File: src/rtl/gps_pkg.sv
// Shared GPS L1 C/A constants: code length, PRN width, G1/G2 polynomials
// and the IS-GPS-200 G2 phase-tap table for PRN 1..32.
package gps_pkg;

  localparam int CA_CODE_LEN = 1023;
  localparam int PRN_W       = 6;
  localparam int NUM_PRN     = 32;

  // Bit k-1 set means x^k is a feedback term: G1 = 1+x^3+x^10, G2 = 1+x^2+x^3+x^6+x^8+x^9+x^10.
  localparam logic [9:0] G1_POLY = 10'h204;
  localparam logic [9:0] G2_POLY = 10'h3A6;

  typedef struct packed {
    logic [3:0] s1;
    logic [3:0] s2;
  } tap_pair_t;

  localparam tap_pair_t G2_TAPS [NUM_PRN] = '{
    '{4'd2, 4'd6},  '{4'd3, 4'd7},  '{4'd4, 4'd8},  '{4'd5, 4'd9},
    '{4'd1, 4'd9},  '{4'd2, 4'd10}, '{4'd1, 4'd8},  '{4'd2, 4'd9},
    '{4'd3, 4'd10}, '{4'd2, 4'd3},  '{4'd3, 4'd4},  '{4'd5, 4'd6},
    '{4'd6, 4'd7},  '{4'd7, 4'd8},  '{4'd8, 4'd9},  '{4'd9, 4'd10},
    '{4'd1, 4'd4},  '{4'd2, 4'd5},  '{4'd3, 4'd6},  '{4'd4, 4'd7},
    '{4'd5, 4'd8},  '{4'd6, 4'd9},  '{4'd1, 4'd3},  '{4'd4, 4'd6},
    '{4'd5, 4'd7},  '{4'd6, 4'd8},  '{4'd7, 4'd9},  '{4'd8, 4'd10},
    '{4'd1, 4'd6},  '{4'd2, 4'd7},  '{4'd3, 4'd8},  '{4'd4, 4'd9}
  };

  function automatic logic prn_ok(input logic [PRN_W-1:0] prn);
    return (prn >= 6'd1) && (prn <= 6'd32);
  endfunction

  // prn_lo is the low five bits of a valid PRN; PRN 32 wraps to table entry 31.
  function automatic logic ca_chip(input logic [9:0] g1, input logic [9:0] g2,
                                   input logic [4:0] prn_lo);
    logic [4:0] idx;
    tap_pair_t  taps;
    logic [3:0] i1;
    logic [3:0] i2;
    idx  = prn_lo - 5'd1;
    taps = G2_TAPS[idx];
    i1   = taps.s1 - 4'd1;
    i2   = taps.s2 - 4'd1;
    return g1[9] ^ g2[i1] ^ g2[i2];
  endfunction

endpackage

File: src/rtl/ca_lfsr10.sv
// One 10-stage Fibonacci LFSR; stage k lives in bit k-1 and feeds stage k+1.
// Exposes the state it will hold after this edge so the parent can register its output.
module ca_lfsr10 #(
  parameter logic [9:0] POLY = 10'h204
) (
  input  logic       clk,
  input  logic       rst,
  input  logic       i_load_ones,
  input  logic       i_step,
  output logic [9:0] o_next_state
);

  logic [9:0] r_state;
  logic       w_feedback;

  // NOTE: defaults first so every path assigns every output -- no latch is inferred.
  always_comb begin
    w_feedback   = ^(r_state & POLY);
    o_next_state = r_state;
    if (i_load_ones)  o_next_state = '1;
    else if (i_step)  o_next_state = {r_state[8:0], w_feedback};
  end

  // NOTE: non-blocking assignment so every flop samples pre-edge values.
  always_ff @(posedge clk or posedge rst) begin
    if (rst) r_state <= '1;
    else     r_state <= o_next_state;
  end

endmodule

File: src/rtl/ca_code_gen.sv
// GPS L1 C/A code generator with registered outputs.
// Define CA_CODE_NCO_EN to advance chips from a code NCO carry instead of chip_en.
module ca_code_gen
  import gps_pkg::*;
#(
  parameter int NCO_W = 32
) (
  input  logic             clk,
  input  logic             rst,
  input  logic [PRN_W-1:0] prn_sel,
  input  logic             prn_load,
`ifdef CA_CODE_NCO_EN
  input  logic [NCO_W-1:0] code_fcw,
`else
  input  logic             chip_en,
`endif
  output logic             code_out,
  output logic             chip_strobe,
  output logic             epoch,
  output logic [9:0]       chip_idx,
  output logic             prn_valid
);

  if (NCO_W < 2) begin : g_bad_nco_w
    $error("NCO_W must be at least 2");
  end

  logic             w_adv;
  logic             w_wrap;
  logic             w_load_ones;
  logic             w_step;
  logic [9:0]       w_g1_next;
  logic [9:0]       w_g2_next;
  logic [PRN_W-1:0] w_prn_next;

  logic [PRN_W-1:0] r_prn;
  logic [9:0]       r_chip_idx;
  logic             r_code_out;
  logic             r_chip_strobe;
  logic             r_epoch;
  logic             r_prn_valid;

`ifdef CA_CODE_NCO_EN
  logic [NCO_W-1:0] r_acc;
  logic [NCO_W-1:0] w_acc_sum;
  logic             w_carry;

  assign {w_carry, w_acc_sum} = {1'b0, r_acc} + {1'b0, code_fcw};
  assign w_adv                = w_carry;

  always_ff @(posedge clk or posedge rst) begin
    if (rst)           r_acc <= '0;
    else if (prn_load) r_acc <= '0;
    else               r_acc <= w_acc_sum;
  end
`else
  assign w_adv = chip_en;
`endif

  // A load wins over a same-cycle advance; the last chip of a period reloads all ones.
  assign w_wrap      = w_adv && (r_chip_idx == 10'(CA_CODE_LEN - 1));
  assign w_load_ones = prn_load | w_wrap;
  assign w_step      = w_adv & ~prn_load;
  assign w_prn_next  = prn_load ? prn_sel : r_prn;

  ca_lfsr10 #(.POLY(G1_POLY)) u_g1 (
    .clk          (clk),
    .rst          (rst),
    .i_load_ones  (w_load_ones),
    .i_step       (w_step),
    .o_next_state (w_g1_next)
  );

  ca_lfsr10 #(.POLY(G2_POLY)) u_g2 (
    .clk          (clk),
    .rst          (rst),
    .i_load_ones  (w_load_ones),
    .i_step       (w_step),
    .o_next_state (w_g2_next)
  );

  always_ff @(posedge clk or posedge rst) begin
    if (rst) begin
      r_prn         <= 6'd1;
      r_prn_valid   <= 1'b1;
      r_chip_idx    <= '0;
      r_code_out    <= 1'b1;
      r_epoch       <= 1'b0;
      r_chip_strobe <= 1'b0;
    end else begin
      r_prn       <= w_prn_next;
      r_prn_valid <= prn_ok(w_prn_next);
      r_code_out  <= prn_ok(w_prn_next) & ca_chip(w_g1_next, w_g2_next, w_prn_next[4:0]);
      if (prn_load) begin
        r_chip_idx    <= '0;
        r_epoch       <= 1'b0;
        r_chip_strobe <= 1'b0;
      end else if (w_adv) begin
        r_chip_idx    <= w_wrap ? 10'd0 : r_chip_idx + 10'd1;
        r_epoch       <= w_wrap;
        r_chip_strobe <= 1'b1;
      end else begin
        r_epoch       <= 1'b0;
        r_chip_strobe <= 1'b0;
      end
    end
  end

  assign code_out    = r_code_out;
  assign chip_strobe = r_chip_strobe;
  assign epoch       = r_epoch;
  assign chip_idx    = r_chip_idx;
  assign prn_valid   = r_prn_valid;

endmodule

File: config.mk
export PLATFORM = asap7
export DESIGN_NAME = ca_code_gen
export DESIGN_NICKNAME = d
export VERILOG_FILES = /design/src/rtl/gps_pkg.sv /design/src/rtl/ca_lfsr10.sv /design/src/rtl/ca_code_gen.sv
export SDC_FILE = /design/constraint.sdc
export NUM_CORES = 1
export LEC_CHECK = 0
export BUFFER_PORTS_ARGS = -buffer_cell BUFx2_ASAP7_75t_R
export CORE_ASPECT_RATIO = 1.4
export CORE_UTILIZATION = 30
export CORNER = TC
export CTS_CLUSTER_DIAMETER = 10
export DETAILED_ROUTE_END_ITERATION = 8
export PLACE_DENSITY = 0.49
export SLEW_MARGIN = 25
export SYNTH_ARGS = -nofsm -noshare
export SYNTH_HDL_FRONTEND = slang
export SYNTH_SLANG_ARGS = --single-unit
File: constraint.sdc
# times in ps, capacitances in fF
create_clock -name clk -period 530 [get_ports clk]
set_clock_uncertainty 15 [all_clocks]
set_input_delay 26.5 -clock clk [delete_from_list [all_inputs] [get_ports clk]]
set_output_delay 26.5 -clock clk [all_outputs]
set_load 2 [all_outputs]
==> results of run 1 <==
[final timing paths]
| path | startpoint | end | slack (ps) | cells after the start |
|---|---|---|---|---|
| max in group asynchronous | rst | prn_valid | 407 | 2 |
| hold reg to reg | u_g1.r_state[8] | u_g1.r_state[8] | 43 | 1 |
| setup reg to reg | chip_idx[7] | code_out | 70 | 10 |
| setup / recovery | chip_idx[7] | code_out | 70 | 10 |
| min in group clk | prn_sel[5] | r_prn[5] | 10 | 4 |
| hold / removal | rst | chip_idx[0] | -1 | 2 |
[power breakdown]
group | switching (uW) | total (uW) | internal [uW]
Sequential | 3.63 | 78.4 | 74.8
Combinational | 45.8 | 84.7 | 38.8
Clock | 31.7 | 58.4 | 26.7
[final cells by class]
| cell class | count | area [sq um] | area share |
|---|---|---|---|
| clock inverters | 2 | 0.160 | 0.00341 |
| clock buffers | 6 | 0.714 | 0.0152 |
| tie cells | 40 | 1.75 | 0.0372 |
| repair buffers | 27 | 1.98 | 0.0421 |
| flip-flops and latches | 40 | 15.2 | 0.322 |
| well taps | 102 | 2.97 | 0.0632 |
| multi-input cells | 195 | 22.6 | 0.481 |
| inverters | 34 | 1.69 | 0.0359 |
[logic make-up after synthesis]
kind of cell           count (synthesis)  share of synthesized area
AND/OR/NAND/NOR                       95                      0.229
AO/OA/AOI/OAI                         88                      0.270
buffers and inverters                 54                     0.0876
flip-flops                            40                      0.366
XOR/XNOR                              12                     0.0471
other                                  1                    0.00106
[timing repair]
item / in CTS / in global routing
setup buffers: 0 / 0
hold buffers: 3 / 0
gates resized for setup: 0 / 0
endpoints found under the hold margin: 4 / 0
[registers in the layout, summed over array words and instances (netlist names)]
name	count
u_g2.r_state	10
code_out	1
chip_strobe	1
r_prn	6
prn_valid	1
u_g1.r_state	10
chip_idx	10
epoch	1
[per-stage QoR]
stage | instances | setup WS, ps | hold slack, ps | cell area [sq um]
6_report | 446 | 69.6 | -1.17 | 47.0
5_1_grt | 446 | 58.6 | 1.71 | 47.0
4_1_cts | 446 | 72.9 | 0.921 | 47.0
3_5_place_dp | 435 | 63.2 | 42.0 | 46.0
3_3_place_gp | 435 | 63.2 | 42.2 | 46.0
2_1_floorplan | 329 | 106 | 23.1 | 43.2
[Yosys cell counts (7+ instances only)]
master and number:
AO21x1 13, NAND2x1 10, OA211x2 7, BUFx2 14, NOR2x1 9, XNOR2x2 9
OR3x1 9, AO221x1 10, AO32x1 7, AOI22x1 13, AND3x1 14, OAI21x1 7
AND2x2 12, OA21x2 9, OR4x1 10, DFFASRHQNx1 40, INVx1 27, OR2x2 7
[per-layer routing]
metal | part of all wire | wire length (um) | vias up | GRT usage
M6 | 0 | 0 | 0 | 0
M2 | 0.36 | 303 | 1650 | 0.116
M5 | 0.025 | 21 | 0 | 0.0181
M7 | 0 | 0 | - | 0
M1 | - | - | 1111 | -
M3 | 0.55 | 468 | 121 | 0.126
M4 | 0.067 | 57 | 19 | 0.0156
[critical path: stages, from the launching register on]
cell and delay [ps]:
DFFASRHQNx1 80, OR4x1 44, OR5x1 57, OA21x2 51
AO21x1 33, AO32x1 32, AO32x1 36, AOI21x1 15
AO32x1 30, XNOR2x1 25, AND2x4 20
==> metrics.yaml, run 1 <==
status: "complete, but fails checks"
setup_viol_count_final: 0
hpwl_um: 641
synth_top_area_frac: 0.366
synthTopCellsByArea: "DFFASRHQNx1, AOI22x1, AO221x1"
syn_inst: 290
final_nets: 353
maxSlewHeadroom: 0.324
ir_drop_mv: 1.20
total_power_uw: 221
rsz0062_at_grt: "no"
portBuffers: 23
root_buffer: "BUFx4"
clock_latency_ps: 58
fin_crit_ps: 460
clkTransAtPathRegs_ps: 24
finalMaxSlewViolations: 0
synthArstFlopShare: 1.00
timing.fmax_mhz: 2170
layout_common_cells: "DFFASRHQNx1, TIEHIx1, INVx1, BUFx2, AND3x1"
rows: 51
path_max_fanout: 18
failed_checks: "hold timing"
nFillCells: 701
tns_ps: 0
grt_max_degree: 41
critPathKind: "reg2reg"
die_h_um: 15.9
first_global_vias: 2680
drv_cap: 0
routedWlPerCell_um: 1.90
ant_nets: 0
period_share: 0.869
coreArea_sq_um: 136
track_usage: 0.0572
cts_tree: "done"
synth-main-ff-cell: "DFFASRHQNx1"
cp_data_required_time_ps: 557
drt_pass1_iterations: 4
die_w_um: 11.9
viasPerCell: 6.50
p_leak_uw: 0.0307
hold_violations: 2
die-area_sq_um: 190
htree_levels: 2
syn_to_final_growth_pct: 13.5
syn_area_per_cell_sq_um: 0.143
hp-class: "in2async"
drc_errors: 0
tightest_slew_ps: 216
synth-seq-cells: 40
max-clock-path-buffers: 2
netlist_area_sq_um: 41.5
diodes: 0
fin_util: 0.346
yosys.area.top_type: "DFFASRHQNx1"
vias: 2901
cts_inserted_buffers: 5
initial_core_util: 0.305
globalplace.congestion: 0.518
timing.hold.ws_ps: -1.17
critPathLaunchType: "flop"
drive_gt1_frac: 0.320
yosysUniqueCellTypes: 43
globalRouteOverflowTotal: 0
powerDensity_nw_per_um2: 4710
yosysSeqAreaShare: 0.366
grt_pass1_wl_mm: 1.35
ys_warn_count: 1
crit_arrival_ps: 487
io_pins: 24
wl_um: 849
drt-initial-drc-count: 168
cts_sinks: 40
endpoint_kind: "flop"
No activity file was read; power rests on OpenSTA's default activity.
==> inputs of run 2 (changes only) <==
- clock period: 530 -> 500 ps (I/O delays scaled with it)
==> run 2 against run 1 <==
The flow now finishes without violations. Clock power is 19% higher. Global-route usage hardly changed. Register-to-register slack worse by 25 ps. Sequential power is 6.0% higher. First-iteration DRC count is 55% lower. Clock-buffer cell count is 1 higher. Critical path depth stayed put. Sequential share of layout area is 0.27 points lower. Setup slack worse by 25 ps. Largest power group unchanged. Highest routed layer unchanged.
==> metrics.yaml, run 2 (same netlist as run 1, synthesis figures left out) <==
viasPerCell: 6.54  # was 6.50
ir_drop_mv: 1.51  # was 1.20 mV
cts_tree: "done"  # unchanged
grt_max_degree: 41  # unchanged
cp_slowest_stage_delay_ps: 79  # was 80 ps
hp-class: "in2reg"  # was in2async
clock_latency_ps: 57  # was 58 ps
ant_nets: 0  # unchanged
r2r_slack_ps: 44  # was 70 ps
drc_errors: 0  # unchanged
clkTransAtPathRegs_ps: 26  # was 24 ps
cts_sinks: 40  # unchanged
preCtsSetupSlack_ps: 31.8  # was 63.2 ps
hold_violations: 0  # was 2
portBuffers: 23  # unchanged
io_pins: 24  # unchanged
min_from: "prn_sel[5]"
timing.hold.ws_ps: 7.99  # was -1.17 ps
finalMaxSlewViolations: 0  # unchanged
critPathLaunchType: "flop"  # unchanged
p_leak_uw: 0.0315  # was 0.0307 uW
drv_cap: 0  # unchanged
timing.fmax_mhz: 2190  # was 2170 MHz
drt-initial-drc-count: 75  # was 168
rr_startpoint: "chip_idx[6]"  # was chip_idx[7]
total_power_uw: 242  # was 221 uW
path_cells: "OR4x1 > OR5x1 > OA21x2 > AO21x1 > AO32x1 > AO32x1 > AOI21x1 > AO32x1 > XNOR2x1 > AND2x4"  # unchanged
cts_inserted_buffers: 5  # unchanged
critPathKind: "reg2reg"  # unchanged
cpMaxStageDelayCell: "DFFASRHQNx1"  # unchanged
setup_viol_count_final: 0  # unchanged
fin_crit_ps: 456  # was 460 ps
reg2reg_depth: 10  # unchanged
grt_pass1_wl_mm: 1.37  # was 1.35 mm
hpwl_um: 653  # was 641 um
tightest_slew_ps: 214  # was 216 ps
track_usage: 0.0570  # was 0.0572
crit_top_cell: "AO32x1"  # unchanged
hold_path_end: "r_prn[5]"
nFillCells: 670  # was 701
final_nets: 356  # was 353
endpoint_kind: "flop"  # unchanged
crit_arrival_ps: 483  # was 487 ps
max-clock-path-buffers: 2  # unchanged
powerDensity_nw_per_um2: 5110  # was 4710 nW/um^2
htree_levels: 2  # unchanged
diodes: 0  # unchanged
rsz0062_at_grt: "no"  # unchanged
vias: 2935  # was 2901
globalRouteOverflowTotal: 0  # unchanged
syn_to_final_growth_pct: 14.5  # was 13.5%
drt_pass1_iterations: 5  # was 4
tns_ps: 0  # unchanged
die_h_um: 15.9  # unchanged
die_w_um: 11.9  # unchanged
maxSlewHeadroom: 0.332  # was 0.324
initial_core_util: 0.305  # unchanged
fin_ws_ps: 44.2  # was 69.6 ps
worstReg2RegEnd: "code_out"  # unchanged
status: "finished, final reports clean"  # was complete, but fails checks
wl_um: 857  # was 849 um
cts_setup_buffers: 0  # unchanged
path_max_fanout: 18  # unchanged
globalplace.congestion: 0.537  # was 0.518
root_buffer: "BUFx4"  # unchanged
cp_data_required_time_ps: 527  # was 557 ps
first_global_vias: 2752  # was 2680
hold_depth: 4
rows: 51  # unchanged
routedWlPerCell_um: 1.91  # was 1.90 um
layout_common_cells: "DFFASRHQNx1, TIEHIx1, BUFx2"  # was DFFASRHQNx1, TIEHIx1, INVx1, BUFx2, AND3x1
coreArea_sq_um: 136  # unchanged
die-area_sq_um: 190  # unchanged
period_share: 0.912  # was 0.869
drive_gt1_frac: 0.326  # was 0.320
==> run 2: cell types whose count changed in the layout (fill, tap and decap cells not counted) <==
cell | before | now
BUFx3 | 1 | 3
BUFx10 | 1 | 2
BUFx2 | 26 | 27
INVx3 | 3 | 2
INVx4 | 3 | 2
INVx5 | 0 | 1
==> run 2: repair_timing <==
item / 4_1_cts / 5_1_grt
gates resized for setup: 0 / 0
hold buffers: 4 / 0
hold endpoints to repair: 6 / 0
==> run 2: cell type report <==
type,count,area [sq um],area share
multi-input cells,195,22.6,0.477
clock inverters,1,0.102,0.00215
repair buffers,30,2.23,0.0470
inverters,34,1.69,0.0356
clock buffers,7,0.919,0.0194
tie cells,40,1.75,0.0369
well taps,102,2.97,0.0627
flip-flops and latches,40,15.2,0.320
==> run 2: stage by stage <==
stage,std cells,instance area [sq um],util
3_5_place_dp,437,46.1,0.339
3_3_place_gp,437,46.1,0.339
2_1_floorplan,329,43.2,-
4_1_cts,449,47.4,0.349
6_report,449,47.4,0.349
5_1_grt,449,47.4,0.349
==> run 2: how the worst max path moves through the flow <==
stage	startpoint	to	slack, ps	depth (start not counted)
2_1_floorplan	chip_idx[7]	code_out	76	11
4_1_cts	chip_idx[6]	code_out	44	10
5_1_grt	chip_idx[6]	code_out	33	10
3_3_place_gp	prn_load	code_out	35	12
3_5_place_dp	prn_load	code_out	32	12
6_report	chip_idx[6]	code_out	44	10
==> run 2: critical path, delay by kind of cell, from the launching register on <==
kind / cells / cell delay (ps)
flops: 1 / 79
compound gates: 6 / 195
xor+xnor: 1 / 25
simple gates: 3 / 122
==> run 2: power by group <==
part | switching [uW] | internal, uW
sequential | 3.84 | 79.3
combinational | 48.4 | 41.3
clock | 33.5 | 36.1
==> run 2: per-layer routing <==
metal  routed length [um]  vias up  global-route usage
M1                      -     1116                   -
M2                    307     1675               0.114
M3                    478      129               0.130
M4                     52       15              0.0139
M5                     18        0              0.0159
M6                      0        0                   0
M7                      0        -                   0
==> inputs of run 3 (changes only) <==
- ABC_AREA: unset -> 1
==> run 3 against run 2 <==
Routed wire length down 3.2%. Sequential share of layout area decreased by 3.6 points. Clock power fell by 17%. Fmax down 0.48%. Sequential cell count stayed put. First-iteration DRC count fell by 47%. Critical path type unchanged. Critical endpoint unchanged. Largest cell class unchanged.
==> metrics.yaml, run 3 <==
power_frac_comb: 0.528  # was 0.370
synth-seq-cells: 40  # unchanged
max-clock-path-buffers: 2  # unchanged
fin_crit_ps: 458  # was 456 ps
cts_tree: "done"  # unchanged
globalplace.congestion: 0.532  # was 0.537
synth_top_area_frac: 0.331  # was 0.366
wl_um: 830  # was 857 um
yosysUniqueCellTypes: 33  # was 43
netlist_area_sq_um: 45.8  # was 41.5 sq um
powerDensity_nw_per_um2: 5770  # was 5110 nW/um^2
p_leak_uw: 0.0336  # was 0.0315 uW
worstReg2RegEnd: "code_out"  # unchanged
yosys.area.top_type: "DFFASRHQNx1"  # unchanged
clock_latency_ps: 59  # was 57 ps
endpoint_kind: "flop"  # unchanged
drt_pass1_iterations: 2  # was 5
preCtsSetupSlack_ps: 24.3  # was 31.8 ps
critPathKind: "reg2reg"  # unchanged
die_w_um: 12.4  # was 11.9 um
vias: 3045  # was 2935
layout_common_cells: "INVx1, NOR2x1, NAND2x1"  # was DFFASRHQNx1, TIEHIx1, BUFx2
min_from: "prn_sel[5]"  # unchanged
hold_path_end: "r_prn[5]"  # unchanged
r2r_slack_ps: 42  # was 44 ps
syn_inst: 366  # was 290
final_nets: 453  # was 356
cp_data_required_time_ps: 527  # about the same
setup_viol_count_final: 0  # unchanged
synthTopCellsByArea: "DFFASRHQNx1, NOR2x1, NAND2x1"  # was DFFASRHQNx1, AOI22x1, AO221x1
period_share: 0.916  # was 0.912
multi_input_area_sq_um: 26.4  # was 22.6 sq um
pwr-share-seq: 0.284  # was 0.343
ir_drop_mv: 1.69  # was 1.51 mV
portBuffers: 23  # unchanged
reg2reg_depth: 15  # was 10
synth.most_common_cell: "INVx1"  # was DFFASRHQNx1
grt_pass1_wl_mm: 1.40  # was 1.37 mm
first_global_vias: 3063  # was 2752
globalRouteOverflowTotal: 0  # unchanged
mostFrequentLayoutCell: "INVx1"
critPathLaunchType: "flop"  # unchanged
io_pins: 24  # unchanged
hpwl_um: 688  # was 653 um
path_max_fanout: 9  # was 18
hold_violations: 0  # unchanged
maxSlewHeadroom: 0.335  # was 0.332
die-area_sq_um: 207  # was 190 sq um
grt_max_degree: 41  # unchanged
cts_inserted_buffers: 5  # unchanged
ys_warn_count: 1  # unchanged
initial_core_util: 0.309  # was 0.305
timing.fmax_mhz: 2180  # was 2190 MHz
diodes: 0  # unchanged
tns_ps: 0  # unchanged
routedWlPerCell_um: 1.51  # was 1.91 um
p_sw_uw: 143  # was 85.8 uW
drc_errors: 0  # unchanged
hp-class: "in2reg"  # unchanged
synth-main-ff-cell: "DFFASRHQNx1"  # unchanged
cts_sinks: 40  # unchanged
rows: 53  # was 51
htree_levels: 2  # unchanged
ctsHoldBuffers: 9  # was 4
coreArea_sq_um: 148  # was 136 sq um
crit_arrival_ps: 485  # was 483 ps
rr_startpoint: "chip_idx[4]"  # was chip_idx[6]
ant_nets: 0  # unchanged
nFillCells: 785  # was 670
p_int_uw: 165  # was 157 uW
root_buffer: "BUFx4"  # unchanged
clkTransAtPathRegs_ps: 28  # was 26 ps
yosysSeqAreaShare: 0.331  # was 0.366
syn_area_per_cell_sq_um: 0.125  # was 0.143 sq um
p_sw_frac: 0.465  # was 0.354
synthTopCellsByCount: "INVx1, NOR2x1, NAND2x1, DFFASRHQNx1, OAI21x1"  # was DFFASRHQNx1, INVx1, AND3x1, BUFx2
hold_depth: 4  # unchanged
viasPerCell: 5.54  # was 6.54
syn_to_final_growth_pct: 16.7  # was 14.5%
die_h_um: 16.6  # was 15.9 um
drv_cap: 0  # unchanged
regArea_sq_um: 15.2  # unchanged
cts_setup_buffers: 0  # unchanged
track_usage: 0.0523  # was 0.0570
drive_gt1_frac: 0.207  # was 0.326
rsz0062_at_grt: "no"  # unchanged
p_clk_frac: 0.188  # was 0.287
drt-initial-drc-count: 40  # was 75
synthArstFlopShare: 1.00  # unchanged
finalMaxSlewViolations: 0  # unchanged
fin_ws_ps: 42.0  # was 44.2 ps
tightest_slew_ps: 213  # was 214 ps
fin_util: 0.360  # was 0.349
status: "finished, final reports clean"  # unchanged
post_cts_resized: 0  # unchanged
## run 3: changes by cell type in the layout (fill, tap and decap cells not counted), moves of 15 or more
cell     before  now
INVx1        26   68
NOR2x1        9   51
NAND2x1      10   43
OAI21x1       7   26
AOI21x1       4   19
## run 3: cell families after synthesis
logic type | after synthesis | share of synthesized area
AND/OR/NAND/NOR | 142 | 0.303
AO/OA/AOI/OAI | 89 | 0.227
flip-flops | 40 | 0.331
XOR/XNOR | 13 | 0.0461
other | 1 | 0.000954
buffers and inverters | 81 | 0.0922
## run 3: through the flow
| stage | std cells | hold slack [ps] | instance area [sq um] | power, uW |
|---|---|---|---|---|
| after floorplan | 405 | 21.5 | 47.5 | 233 |
| after global routing | 550 | 4.64 | 53.5 | 324 |
| final | 550 | 4.98 | 53.5 | 308 |
| after CTS | 550 | 5.26 | 53.5 | 312 |
| after global placement | 533 | 39.1 | 52.0 | 253 |
| after detailed placement | 533 | 39.0 | 52.0 | 253 |
## run 3: how the worst max path moves through the flow
stage          slack (ps)        start  endpoint  cells after the start
2_1_floorplan          53     r_prn[1]  code_out                     15
3_3_place_gp           34     prn_load  code_out                     15
3_5_place_dp           24     prn_load  code_out                     15
4_1_cts                37  chip_idx[4]  code_out                     15
5_1_grt                16  chip_idx[4]  code_out                     15
6_report               42  chip_idx[4]  code_out                     15
## run 3: worst max-delay path, cell delays in order (launching register included)
cell         delay [ps]
DFFASRHQNx1          65
INVx1                26
AND4x1               42
AND2x2               25
NAND2x1              14
NAND2x1              56
NOR2x1               38
INVx1                31
NOR2x1               21
AOI21x1              17
NAND2x1              17
NAND2x1              18
OAI21x1              12
OAI21x1              16
OAI21x1              14
AOI21x1              12
## run 3: power by group through the flow
stage	logic, uW	clock network [uW]	registers (uW)
after CTS	165	59.7	87.8
after global routing	173	62.8	88.0
final	163	58.0	87.7
after floorplan	144	0	89.5
after global placement	163	0	90.1
after detailed placement	163	0	90.2
## run 3: cell type report
cell class / count / share of cell area
Clock buffer: 5 / 0.00954
Clock inverter: 3 / 0.00518
Inverter: 71 / 0.0592
Multi-Input combinational cell: 244 / 0.494
Sequential cell: 40 / 0.284
Tap cell: 106 / 0.0578
Tie cell: 40 / 0.0327
Timing Repair Buffer: 41 / 0.0583
## run 3: per-layer routing
layer,GRT usage,routed length (um),up-vias,part of all wire
M1,-,-,1271,-
M5,0.0159,25,0,0.030
M4,0.0106,30,21,0.036
M3,0.127,494,84,0.60
M2,0.0955,280,1669,0.34
M6,0,0,0,0
M7,0,0,-,0
